==> config.mk <==
export PLATFORM = ihp-sg13g2
export DESIGN_NAME = operand_fetch_unit
export DESIGN_NICKNAME = d
export VERILOG_FILES = /design/src/rtl/operand_fetch_unit.sv
export SDC_FILE = /design/constraint.sdc
export NUM_CORES = 1
export LEC_CHECK = 0
export ABC_AREA = 1
export BUFFER_PORTS_ARGS = -buffer_cell sg13g2_buf_4
export CAP_MARGIN = 20
export CELL_PAD_IN_SITES_DETAIL_PLACEMENT = 1
export CELL_PAD_IN_SITES_GLOBAL_PLACEMENT = 1
export CORE_ASPECT_RATIO = 1.5
export CORE_UTILIZATION = 35
export DETAILED_ROUTE_END_ITERATION = 16
export GPL_TIMING_DRIVEN = 0
export PLACE_DENSITY_LB_ADDON = 0.1
export SYNTH_ARGS = -nofsm -noshare
export SYNTH_HDL_FRONTEND = slang
export SYNTH_SLANG_ARGS = --single-unit
==> constraint.sdc <==
create_clock -name clk -period 1 [get_ports clk]
set_input_delay 0.15 -clock clk [delete_from_list [all_inputs] [get_ports clk]]
set_output_delay 0.15 -clock clk [all_outputs]
set_load 0.01 [all_outputs]
==> src/rtl/operand_fetch_unit.sv <==
// operand_fetch_unit: reader-side front end of the 8x16 register file.
//   Accepts decoded instructions over valid/ready and drives the RF read ports.
//   Scoreboards in-flight destinations and stalls on read-after-write hazards.
//   Presents registered operands plus control to execute, one cycle after accept.
// Ports:
//   clk, rst (sync, active-high)
//   in_valid/in_ready, in_src1, in_src2, in_use_src2, in_dst, in_dst_en, in_ctrl
//   rf_read_addr_1/2 (out), rf_read_data_1/2 (in)
//   wb_en, wb_addr, wb_data (write-back snoop)
//   out_valid/out_ready, out_op1, out_op2, out_dst, out_dst_en, out_ctrl
//   busy (scoreboard, bit i = register i has a pending write)
// Options:
//   OFU_BYPASS_EN: when defined, same-cycle write-back data is forwarded
//   into the operands so a dependent instruction issues in the wb cycle.
module operand_fetch_unit #(
    parameter int DATA_W   = 16,
    parameter int ADDR_W   = 3,
    parameter int NUM_REGS = 8,
    parameter int CTRL_W   = 8
) (
    input  logic                clk,
    input  logic                rst,
    input  logic                in_valid,
    output logic                in_ready,
    input  logic [ADDR_W-1:0]   in_src1,
    input  logic [ADDR_W-1:0]   in_src2,
    input  logic                in_use_src2,
    input  logic [ADDR_W-1:0]   in_dst,
    input  logic                in_dst_en,
    input  logic [CTRL_W-1:0]   in_ctrl,
    output logic [ADDR_W-1:0]   rf_read_addr_1,
    output logic [ADDR_W-1:0]   rf_read_addr_2,
    input  logic [DATA_W-1:0]   rf_read_data_1,
    input  logic [DATA_W-1:0]   rf_read_data_2,
    input  logic                wb_en,
    input  logic [ADDR_W-1:0]   wb_addr,
    input  logic [DATA_W-1:0]   wb_data,
    output logic                out_valid,
    input  logic                out_ready,
    output logic [DATA_W-1:0]   out_op1,
    output logic [DATA_W-1:0]   out_op2,
    output logic [ADDR_W-1:0]   out_dst,
    output logic                out_dst_en,
    output logic [CTRL_W-1:0]   out_ctrl,
    output logic [NUM_REGS-1:0] busy
);

    logic [NUM_REGS-1:0] busy_q, busy_d;
    logic                valid_q;
    logic [DATA_W-1:0]   op1_q, op2_q;
    logic [ADDR_W-1:0]   dst_q;
    logic                dst_en_q;
    logic [CTRL_W-1:0]   ctrl_q;

    logic                fwd1, fwd2;
    logic                haz1, haz2;
    logic                accept;
    logic [DATA_W-1:0]   op1_d, op2_d;

    assign rf_read_addr_1 = in_src1;
    assign rf_read_addr_2 = in_src2;

`ifdef OFU_BYPASS_EN
    assign fwd1 = wb_en && (wb_addr == in_src1);
    assign fwd2 = wb_en && (wb_addr == in_src2);
`else
    assign fwd1 = 1'b0;
    assign fwd2 = 1'b0;
`endif

    // A forwarded source is satisfied this cycle even though busy is still set.
    assign haz1 = busy_q[in_src1] && !fwd1;
    assign haz2 = in_use_src2 && busy_q[in_src2] && !fwd2;

    assign in_ready = (!valid_q || out_ready) && !haz1 && !haz2;
    assign accept   = in_valid && in_ready;

    assign op1_d = fwd1 ? wb_data : rf_read_data_1;
    assign op2_d = !in_use_src2 ? '0 :
                   fwd2 ? wb_data : rf_read_data_2;

    // Clear on write-back first so a same-cycle set of the same register wins.
    always_comb begin
        busy_d = busy_q;
        if (wb_en) begin
            busy_d[wb_addr] = 1'b0;
        end
        if (accept && in_dst_en) begin
            busy_d[in_dst] = 1'b1;
        end
    end

    always_ff @(posedge clk) begin
        if (rst) begin
            busy_q   <= '0;
            valid_q  <= 1'b0;
            op1_q    <= '0;
            op2_q    <= '0;
            dst_q    <= '0;
            dst_en_q <= 1'b0;
            ctrl_q   <= '0;
        end else begin
            busy_q <= busy_d;
            if (accept) begin
                valid_q  <= 1'b1;
                op1_q    <= op1_d;
                op2_q    <= op2_d;
                dst_q    <= in_dst;
                dst_en_q <= in_dst_en;
                ctrl_q   <= in_ctrl;
            end else if (out_ready) begin
                valid_q <= 1'b0;
            end
        end
    end

    assign out_valid  = valid_q;
    assign out_op1    = op1_q;
    assign out_op2    = op2_q;
    assign out_dst    = dst_q;
    assign out_dst_en = dst_en_q;
    assign out_ctrl   = ctrl_q;
    assign busy       = busy_q;

endmodule

==> out/summary.md, run 1 <==
Routing
- 2628 — total via count after detailed routing
- 4.796 — via density per instance
- 13900 um — Total Routed Length
- 4 — first-pass iteration count of the detailed router
- 0 — number of nets still failing antenna checks after routing
- 0 — count of unresolved DRC violations after routing
- 25.37 um — routed len/inst
- 130 — Detailed Route Iter0 Violations

Cells and area
- 8673 um2 — final non-filler cell area
- 0.5292 — fraction of layout instances using a drive strength above 1
- 0 — number of antenna diodes
- 618 — Final Net Count
- buf_4 — most common cell after layout, fill and taps aside
- 57.65% — Area growth syn-to-layout
- 115 x buf_4, 82 x nor2_2, 53 x tiehi — commonest cells after routing, fill and taps aside
- 1038 — fill count

Worst hold path
- out_op1[15] — Hold Crit Endpoint
- in2reg — Hold WC Path Type
- 3 — cell depth of the worst hold path
- rf_read_data_1[15] — critical hold path startpoint

Synth
- 0 — XOR/XNOR Fraction of Synth Area
- 5501 um2 — synthesized cell area
- 21 — number of different library cells in the post-synthesis netlist
- 16.82 um2 — syn avg cell area
- 1 — Yosys warning count
- 327 — Gate Count Post-Synth
- 0.3856 — synthesized-area fraction occupied by and/or/nand/nor cells
- 0.4720 — sequential share of the synthesized area
- 53 — Yosys reg bits
- 0.02968 — compound-gate portion of the synthesized area
- 0 — proportion of synthesized area in mux cells
- simple AND/OR/NAND/NOR gates — dominant combinational cell family by area after synthesis

Timing
- 1.359 ns — minimum period implied by the final worst setup slack
- 0.003220 ns — Fin Clk Skew
- yes — setup repair after global routing missed its margin
- 0 — Final Hold Vio Count
- 0.2804 ns — Worst Tran Pin Value
- 0.8882 — normalized max-slew margin
- 735.6 MHz — fmax
- 1.359 — period utilization
- -16.63 ns — accumulated negative setup slack
- 0 — number of max-slew violations in the final report
- 0 — number of max-fanout violations in the final report
- 54 — final setup violation count
- -0.3594 ns — min setup slack post-route

Floorplan
- 0.3575 — initial core utilization
- 40 — Cell Rows
- 137.4 um — Die Span X
- 188.5 um — chip height
- 0 — total number of tap cells
- 15390 um2 — standard cell core area
- 135 — number of top-level pins
- 25900 um2 — overall die area

Critical path
- 1.06 ns — data required time at the worst endpoint
- flip-flop — category of the worst setup path capture point
- out_ctrl[6] — endpoint of the most critical register-to-register path
- busy[0] — launch point of the worst reg-to-reg path
- reg2reg — Crit Path Category
- -0.36 ns — Reg2Reg Setup Slack
- 14 — Worst Reg2Reg Path Length in Cells
- 6 — maximum fanout count along the critical path
- 1.41 ns — data arrival time of the worst path
- flip-flop — critical path startpoint category

Clock tree
- 0.18 ns — clock insertion delay at the later pin of the skew report
- 53 — sinks on the clock net
- done — TritonCTS clock tree
- 9 — number of CTS-inserted buffers
- 0 — number of buffers inserted for hold repair after clock tree synthesis
- buf_8 — cell at the root of the clock tree
- 0.03 ns — clock input transition at the sequential cells of the worst setup and hold paths
- 3 — H-tree depth
- 2 — Max clock buf depth

Global routing
- 2933 — number of global-route vias before repair
- 0.07680 — global-route total usage across every layer
- 9 — maximum number of pins on one net before global-route repair
- 0 — total congestion overflow after global routing
- 21470 um — global-route wire length before repair
- 0 — initial antenna violation count

Power
- 445.2 nW — Leak Pwr
- 6.580 mV — maximum vdd ir drop
- 650.1 nW/um2 — pwr/cell area

Run
- 0 — number of max-capacitance violations reported

Status
- setup timing — violated checks
- finished, violations left — result of the run

Place
- 11260 um — half-perimeter wire length of the detailed placement result
- 115 — number of I/O port buffers
- 7755 um2 — area of placed instances
- 0.5248 — gp weighted congestion

cell type report:
| cell class | instances | area (um2) | share of cell area |
|---|---|---|---|
| multi-input combinational | 218 | 2377 | 0.2741 |
| timing repair buffer | 153 | 2429 | 0.2801 |
| buffer | 24 | 408.2 | 0.04707 |
| clock buffer | 13 | 241.3 | 0.02782 |
| inverter | 31 | 205.0 | 0.02364 |
| clock inverter | 3 | 16.33 | 0.001883 |
| tie | 53 | 384.7 | 0.04435 |
| sequential | 53 | 2611 | 0.3010 |
cells by family (layout without fill, tap and decap cells):
group,Yosys count,count (layout)
other,1,53
AO/OA/AOI/OAI,18,18
AND/OR/NAND/NOR,200,200
buffers and inverters,55,224
flip-flops,53,53
power breakdown:
part / switching, mW / internal [mW] / total, mW
Sequential: 0.0729 / 3.08 / 3.15
Clock: 0.545 / 0.717 / 1.26
Combinational: 0.512 / 0.716 / 1.23
stage by stage:
stage          total power, mW  hold WS, ns  worst slack [ns]    util  std cells
2_1_floorplan            3.696       0.2663           -0.1390       -        379
3_3_place_gp             4.137       0.2980           -0.3078  0.4960        494
3_5_place_dp             4.194       0.3024            -1.044  0.5040        511
4_1_cts                  5.656       0.1336           -0.3357  0.5550        542
5_1_grt                  5.873       0.1232           -0.4468  0.5637        548
6_report                 5.639       0.1494           -0.3594  0.5637        548
metal layers:
metal	GRT usage	up-vias	wire, um
Metal1	-	1467	-
Metal2	0.2171	1150	8482
Metal5	0	-	0
Metal3	0.1048	11	5341
Metal4	0	0	80
worst max path at each step:
stage | startpoint | end | slack (ns)
global placement | in_src2[2] | out_ctrl[6] | -0.31
CTS | busy[0] | out_op1[0] | -0.34
floorplan | busy[1] | out_ctrl[0] | -0.14
finish | busy[0] | out_ctrl[6] | -0.36
global route | busy[0] | out_dst[1] | -0.45
detailed placement | in_src2[0] | out_op2[11] | -1.04
synth_stat cells, drive strengths merged:
| library cell | count | area (um2) |
|---|---|---|
| tiehi | 1 | 7.258 |
| inv | 31 | 205.0 |
| nor3 | 48 | 725.8 |
| dfrbpq | 53 | 2596 |
| o21ai | 8 | 72.58 |
| nand2 | 34 | 254.0 |
| a21oi | 10 | 90.72 |
| nor2b | 1 | 9.072 |
| nor2 | 91 | 881.8 |
| buf | 24 | 408.2 |
| nand2b | 7 | 63.50 |
| nand3 | 11 | 99.79 |
| nand4 | 8 | 87.09 |
registers in the layout (all words and copies together), names as in the netlist:
signal / count
out_dst: 3
out_dst_en: 1
out_op2: 16
busy: 8
out_valid: 1
out_ctrl: 8
out_op1: 16
critical path, stage by stage (launching register included):
cell and delay (ns):
dfrbpq_2 0.20, nand2b_1 0.11, nand3_1 0.05, nand3_1 0.07, nor2b_2 0.10, nor2_2 0.08
buf_8 0.09, nand2_2 0.06, buf_8 0.09, buf_16 0.08, inv_16 0.04, buf_16 0.07
buf_1 0.10, nor2_2 0.04, nor3_2 0.06
timing repair:
action,4_1_cts,5_1_grt
resized for setup,49,8
pin swaps,3,11
setup endpoints to repair,53,54
setup buffers,15,7
No activity file was read; power rests on OpenSTA's default activity.
==> run 2, diff against run 1 <==
==> constraint.sdc (replaced) <==
create_clock -name clk -period 1 [get_ports clk]
set_input_delay 0.15 -clock clk [delete_from_list [all_inputs] [get_ports clk]]
set_output_delay 0.15 -clock clk [all_outputs]
set_load 0.1 [all_outputs]
==> run 2 against run 1 <==
Non-clock buffer count fell by 4. Largest power group unchanged. Worst setup slack got worse by 0.013 ns. Register-to-register slack hardly changed. Count of clock-buffer cells in the layout unchanged. The run still ends with setup timing unresolved. Sequential share of layout area is 0.60 points higher.
==> out/summary.md, run 2 (synthesis results as in run 1) <==
Routing
- 2645 — total via count after detailed routing, was 2628
- 13950 um — Total Routed Length, was 13900 um
- 25.64 um — routed len/inst, was 25.37 um
- 4.862 — via density per instance, was 4.796
- 0 — number of nets still failing antenna checks after routing, unchanged
- 4 — first-pass iteration count of the detailed router, unchanged
- 131 — Detailed Route Iter0 Violations, was 130
- 0 — count of unresolved DRC violations after routing, unchanged

Cells and area
- buf_4 — most common cell after layout, fill and taps aside, unchanged
- 1039 — fill count, was 1038
- 54.68% — Area growth syn-to-layout, was 57.65%
- 0 — number of antenna diodes, unchanged
- 0.5055 — fraction of layout instances using a drive strength above 1, was 0.5292
- 614 — Final Net Count, was 618
- 0.5531 — final design utilization, was 0.5637
- 115 x buf_4, 71 x nor2_2, 53 x tiehi — commonest cells after routing, fill and taps aside, was 115 x buf_4, 82 x nor2_2, 53 x tiehi

Clock tree
- 53 — sinks on the clock net, unchanged
- 9 — number of CTS-inserted buffers, unchanged
- buf_8 — cell at the root of the clock tree, unchanged
- 2 — Max clock buf depth, unchanged
- done — TritonCTS clock tree, unchanged
- 3 — H-tree depth, unchanged
- 0.18 ns — clock insertion delay at the later pin of the skew report, about the same
- 0.03 ns — clock input transition at the sequential cells of the worst setup and hold paths, about the same

Timing
- 1.373 ns — minimum period implied by the final worst setup slack, was 1.359 ns
- 0.3122 ns — Worst Tran Pin Value, was 0.2804 ns
- yes — setup repair after global routing missed its margin, unchanged
- 0 — Final Hold Vio Count, unchanged
- 0.8755 — normalized max-slew margin, was 0.8882
- -0.3727 ns — min setup slack post-route, was -0.3594 ns
- -17.30 ns — accumulated negative setup slack, was -16.63 ns
- 0.002375 ns — Fin Clk Skew, was 0.003220 ns
- 728.5 MHz — fmax, was 735.6 MHz
- 0 — number of max-slew violations in the final report, unchanged
- 1.373 — period utilization, was 1.359
- 54 — final setup violation count, unchanged
- 0 — number of max-fanout violations in the final report, unchanged

Power
- 0.205 — clock group share of total power, was 0.224
- 726.9 nW/um2 — pwr/cell area, was 650.1 nW/um2
- 6.186 mW — overall power consumption, was 5.639 mW
- 0.286 — Comb pwr share, was 0.218
- 0.2749 — switching share of total power, was 0.2005
- 1.700 mW — total net switching power, was 1.130 mW
- 0.509 — share of total power in sequential cells, was 0.558
- 9.989 mV — maximum vdd ir drop, was 6.580 mV
- 455.0 nW — Leak Pwr, was 445.2 nW
- 4.485 mW — P_int, was 4.508 mW

Global routing
- 2936 — number of global-route vias before repair, was 2933
- 0 — total congestion overflow after global routing, unchanged
- 0 — initial antenna violation count, unchanged
- 9 — maximum number of pins on one net before global-route repair, unchanged
- 0.07526 — global-route total usage across every layer, was 0.07680
- 21340 um — global-route wire length before repair, was 21470 um

Critical path
- 1.05 ns — data required time at the worst endpoint, was 1.06 ns
- reg2reg — Crit Path Category, unchanged
- 8 — maximum fanout count along the critical path, was 6
- busy[1] — launch point of the worst reg-to-reg path, was busy[0]
- flip-flop — category of the worst setup path capture point, unchanged
- busy[1] — launch point of the worst path, was busy[0]
- 1.42 ns — data arrival time of the worst path, was 1.41 ns
- 0.20 ns — longest individual stage delay on the worst path, about the same
- buf_16 — most numerous cell on the critical path
- flip-flop — critical path startpoint category, unchanged
- dfrbpq_2 — master of the slowest instance on the critical path, unchanged
- nand2b_1, nand3_1, nand3_1, nor2b_2, nor2_2, buf_8, nand2_2, buf_8, buf_16, inv_16, buf_16, buf_16, nor2_2, nor3_2 — critical-path cell list, was nand2b_1, nand3_1, nand3_1, nor2b_2, nor2_2, buf_8, nand2_2, buf_8, buf_16, inv_16, buf_16, buf_1, nor2_2, nor3_2

Floorplan
- 40 — Cell Rows, unchanged
- 135 — number of top-level pins, unchanged
- 188.5 um — chip height, unchanged
- 15390 um2 — standard cell core area, unchanged
- 0 — total number of tap cells, unchanged
- 137.4 um — Die Span X, unchanged
- 25900 um2 — overall die area, unchanged
- 0.3575 — initial core utilization, unchanged

Status
- setup timing — violated checks, unchanged
- finished, violations left — result of the run, unchanged

Worst hold path
- rf_read_data_1[15] — critical hold path startpoint, unchanged
- in2reg — Hold WC Path Type, unchanged

Run
- 0 — number of max-capacitance violations reported, unchanged

Place
- 11210 um — half-perimeter wire length of the detailed placement result, was 11260 um
- 0.5402 — gp weighted congestion, was 0.5248
- 115 — number of I/O port buffers, unchanged

run 2: cell types whose count changed in the layout (fill, tap and decap cells not counted), sizes merged:
| cell | change |
|---|---|
| buf | -4 |
run 2: final cells by class:
| type | instances | area (um2) | area share |
|---|---|---|---|
| inverter | 31 | 205.0 | 0.02409 |
| tie | 53 | 384.7 | 0.04520 |
| timing repair buffer | 149 | 2304 | 0.2708 |
| multi-input combinational | 218 | 2337 | 0.2746 |
| clock buffer | 13 | 241.3 | 0.02836 |
| clock inverter | 3 | 16.33 | 0.001919 |
| sequential | 53 | 2613 | 0.3070 |
| buffer | 24 | 408.2 | 0.04797 |
run 2: final timing paths:
check	end	slack [ns]	depth (start not counted)
max	out_dst[2]	-0.37	14
min	out_op1[15]	0.15	3
max reg2reg	out_dst[2]	-0.37	14
min reg2reg	out_op1[4]	0.31	2
run 2: metal layers:
layer   wire [um]  share of wire  global-route usage  vias up
Metal5          0              0                   0        -
Metal3       5482           0.39              0.1029       20
Metal2       8403           0.60              0.2125     1161
Metal4         64         0.0046                   0        0
Metal1          -              -                   -     1464
run 2: worst max-delay path, delay by kind of cell, from the launching register on:
kind	cells	cell delay, ns
and+or+nand+nor	8	0.57
DFF	1	0.20
buffers and inverters	6	0.45
run 2: what timing repair did:
item | in CTS | in global routing
gates resized for setup | 53 | 4
hold buffers | 0 | 0
pin swaps | 5 | 4
setup buffers | 14 | 4
setup endpoints to repair | 53 | 54
run 2: power by group through the flow:
stage               combinational, mW  clock [mW]  sequential (mW)
global route                     1.86        1.39             3.16
CTS                              1.76        1.31             3.15
finish                           1.77        1.27             3.15
detailed placement               1.59           0             3.18
floorplan                       0.547           0             3.71
global placement                 1.54           0             3.17
run 2: per-stage QoR:
| step | cells | setup WS, ns | hold slack (ns) | cell area [um2] |
|---|---|---|---|---|
| finish | 544 | -0.3727 | 0.1495 | 8510 |
| global route | 544 | -0.4554 | 0.1319 | 8510 |
| CTS | 541 | -0.3589 | 0.1375 | 8433 |
| detailed placement | 511 | -1.019 | 0.3032 | 7688 |
| global placement | 494 | -0.2975 | 0.3004 | 7564 |
| floorplan | 379 | -0.6231 | 0.2664 | 5895 |
==> run 3, diff against run 2 <==
--- a/config.mk
+++ b/config.mk
@@ -18,3 +18,4 @@
 export SYNTH_ARGS = -nofsm -noshare
 export SYNTH_HDL_FRONTEND = slang
 export SYNTH_SLANG_ARGS = --single-unit
+export TNS_END_PERCENT = 50
==> run 3 against run 2 <==
Combinational power about the same. The run still ends with setup timing unresolved. Routed wire length shrank 1.4%. Via count fell by 1.7%. Sequential share of layout area decreased by 0.10 points. Power down 0.30%. First-iteration DRC count rose by 0.76%. Worst setup slack gained 0.043 ns. Fmax up 3.2%. Clock skew is 0.00097 ns higher. Worst hold slack better by 0.0012 ns. Die area unchanged.
==> out/summary.md, run 3 (synthesis results as in run 1) <==
Status
- finished, violations left — result of the run, unchanged
- setup timing — violated checks, unchanged

Cells and area
- 115 x buf_4, 72 x nor2_2, 53 x tiehi — commonest cells after routing, fill and taps aside, was 115 x buf_4, 71 x nor2_2, 53 x tiehi
- buf_4 — most common cell after layout, fill and taps aside, unchanged
- 0 — number of antenna diodes, unchanged
- 618 — Final Net Count, was 614
- 0.5055 — fraction of layout instances using a drive strength above 1, about the same
- 0.5550 — final design utilization, was 0.5531
- 55.21% — Area growth syn-to-layout, was 54.68%

Routing
- 13750 um — Total Routed Length, was 13950 um
- 0 — number of nets still failing antenna checks after routing, unchanged
- 0 — count of unresolved DRC violations after routing, unchanged
- 4 — first-pass iteration count of the detailed router, unchanged
- 132 — Detailed Route Iter0 Violations, was 131
- 4.745 — via density per instance, was 4.862
- 25.09 um — routed len/inst, was 25.64 um
- 2600 — total via count after detailed routing, was 2645

Critical path
- 1.38 ns — data arrival time of the worst path, was 1.42 ns
- flip-flop — category of the worst setup path capture point, unchanged
- 8 — maximum fanout count along the critical path, unchanged
- reg2reg — Crit Path Category, unchanged
- 16 — Worst Reg2Reg Path Length in Cells, was 14
- 1.05 ns — data required time at the worst endpoint, about the same
- flip-flop — critical path startpoint category, unchanged
- 0.20 ns — longest individual stage delay on the worst path, about the same
- busy[3] — launch point of the worst reg-to-reg path, was busy[1]
- out_op2[3] — endpoint of the most critical register-to-register path, was out_dst[2]
- nor2_2, nor2_1, nand2_1, nand3_1, nand2_1, nor2b_1, nor2_2, buf_8, nand2_2, buf_8, buf_16, inv_16, buf_16, buf_16, nor2_2, nor3_2 — critical-path cell list, was nand2b_1, nand3_1, nand3_1, nor2b_2, nor2_2, buf_8, nand2_2, buf_8, buf_16, inv_16, buf_16, buf_16, nor2_2, nor3_2
- -0.33 ns — Reg2Reg Setup Slack, was -0.37 ns
- dfrbpq_2 — master of the slowest instance on the critical path, unchanged

Timing
- 0.8845 — normalized max-slew margin, was 0.8755
- yes — setup repair after global routing missed its margin, unchanged
- 1.330 ns — minimum period implied by the final worst setup slack, was 1.373 ns
- 0.2895 ns — Worst Tran Pin Value, was 0.3122 ns
- 0 — Final Hold Vio Count, unchanged
- 0.1507 ns — final-layout worst hold slack, was 0.1495 ns
- 751.9 MHz — fmax, was 728.5 MHz
- 0 — number of max-fanout violations in the final report, unchanged
- 0.003341 ns — Fin Clk Skew, was 0.002375 ns
- 0 — number of max-slew violations in the final report, unchanged
- -0.3300 ns — min setup slack post-route, was -0.3727 ns
- 54 — final setup violation count, unchanged
- 1.330 — period utilization, was 1.373

Worst hold path
- in_ctrl[4] — critical hold path startpoint, was rf_read_data_1[15]
- 3 — cell depth of the worst hold path, unchanged
- in2reg — Hold WC Path Type, unchanged
- out_ctrl[4] — Hold Crit Endpoint, was out_op1[15]

Floorplan
- 188.5 um — chip height, unchanged
- 135 — number of top-level pins, unchanged
- 25900 um2 — overall die area, unchanged
- 0 — total number of tap cells, unchanged
- 137.4 um — Die Span X, unchanged
- 40 — Cell Rows, unchanged
- 0.3575 — initial core utilization, unchanged
- 15390 um2 — standard cell core area, unchanged

Clock tree
- done — TritonCTS clock tree, unchanged
- 9 — number of CTS-inserted buffers, unchanged
- 2 — Max clock buf depth, unchanged
- 0.18 ns — clock insertion delay at the later pin of the skew report, about the same
- buf_8 — cell at the root of the clock tree, unchanged
- 0 — number of buffers inserted for hold repair after clock tree synthesis, unchanged
- 3 — H-tree depth, unchanged
- 53 — sinks on the clock net, unchanged
- 0.03 ns — clock input transition at the sequential cells of the worst setup and hold paths, about the same

Power
- 722.3 nW/um2 — pwr/cell area, was 726.9 nW/um2
- 452.3 nW — Leak Pwr, was 455.0 nW
- 6.167 mW — overall power consumption, was 6.186 mW
- 6.183 mV — maximum vdd ir drop, was 9.989 mV

Place
- 0.5308 — gp weighted congestion, was 0.5402
- 115 — number of I/O port buffers, unchanged
- 11220 um — half-perimeter wire length of the detailed placement result, was 11210 um
- -1.005 ns — minimum setup slack after placement, was -1.019 ns

Run
- 0 — number of max-capacitance violations reported, unchanged

Global routing
- 0 — initial antenna violation count, unchanged
- 2891 — number of global-route vias before repair, was 2936
- 21280 um — global-route wire length before repair, was 21340 um
- 0.07537 — global-route total usage across every layer, was 0.07526
- 0 — total congestion overflow after global routing, unchanged
- 9 — maximum number of pins on one net before global-route repair, unchanged

[run 3: area by class of cell]
cell class	instances	area [um2]
Clock buffer	13	241.3
Timing Repair Buffer	153	2319
Inverter	31	205.0
Sequential cell	53	2613
Buffer	24	408.2
Multi-Input combinational cell	218	2351
Clock inverter	3	16.33
Fill cell	1033	6848
Tie cell	53	384.7
[run 3: report_power, final]
part | internal, mW | total [mW] | switching, mW
Sequential | 3.08 | 3.15 | 0.0713
Combinational | 0.686 | 1.76 | 1.08
Clock | 0.717 | 1.26 | 0.540
[run 3: per-layer routing]
| metal | up-vias | track usage | wire [um] | part of all wire |
|---|---|---|---|---|
| Metal4 | 0 | 0 | 69 | 0.0050 |
| Metal1 | 1468 | - | - | - |
| Metal3 | 17 | 0.1035 | 5294 | 0.39 |
| Metal2 | 1115 | 0.2123 | 8384 | 0.61 |
| Metal5 | - | 0 | 0 | 0 |
[run 3: repair_timing]
action                                  in CTS  in global routing
pin swaps                                    5                  4
setup buffers                               13                  8
gates resized for setup                     45                 11
endpoints found under the setup margin      52                 54
[run 3: critical path: cells and delay by family (launching register included)]
kind                   cells  cell delay [ns]
AND/OR/NAND/NOR           10             0.56
flip-flops                 1             0.20
buffers and inverters      6             0.45
[run 3: metrics by stage]
stage | TNS (ns) | instance area (um2) | std cells
3_3_place_gp | -13.86 | 7564 | 494
3_5_place_dp | -41.86 | 7688 | 511
6_report | -15.31 | 8539 | 548
2_1_floorplan | -31.18 | 5895 | 379
4_1_cts | -14.86 | 8383 | 540
5_1_grt | -21.32 | 8539 | 548
[run 3: worst max path at each step]
stage / start / end / slack [ns] / cells past startpoint
finish: busy[3] / out_op2[3] / -0.33 / 16
CTS: busy[2] / out_op2[1] / -0.33 / 15
floorplan: busy[1] / out_ctrl[0] / -0.62 / 11
detailed placement: in_src2[2] / out_op2[5] / -1.00 / 17
global placement: in_src1[1] / out_dst[0] / -0.31 / 12
global route: busy[3] / out_op2[3] / -0.44 / 16
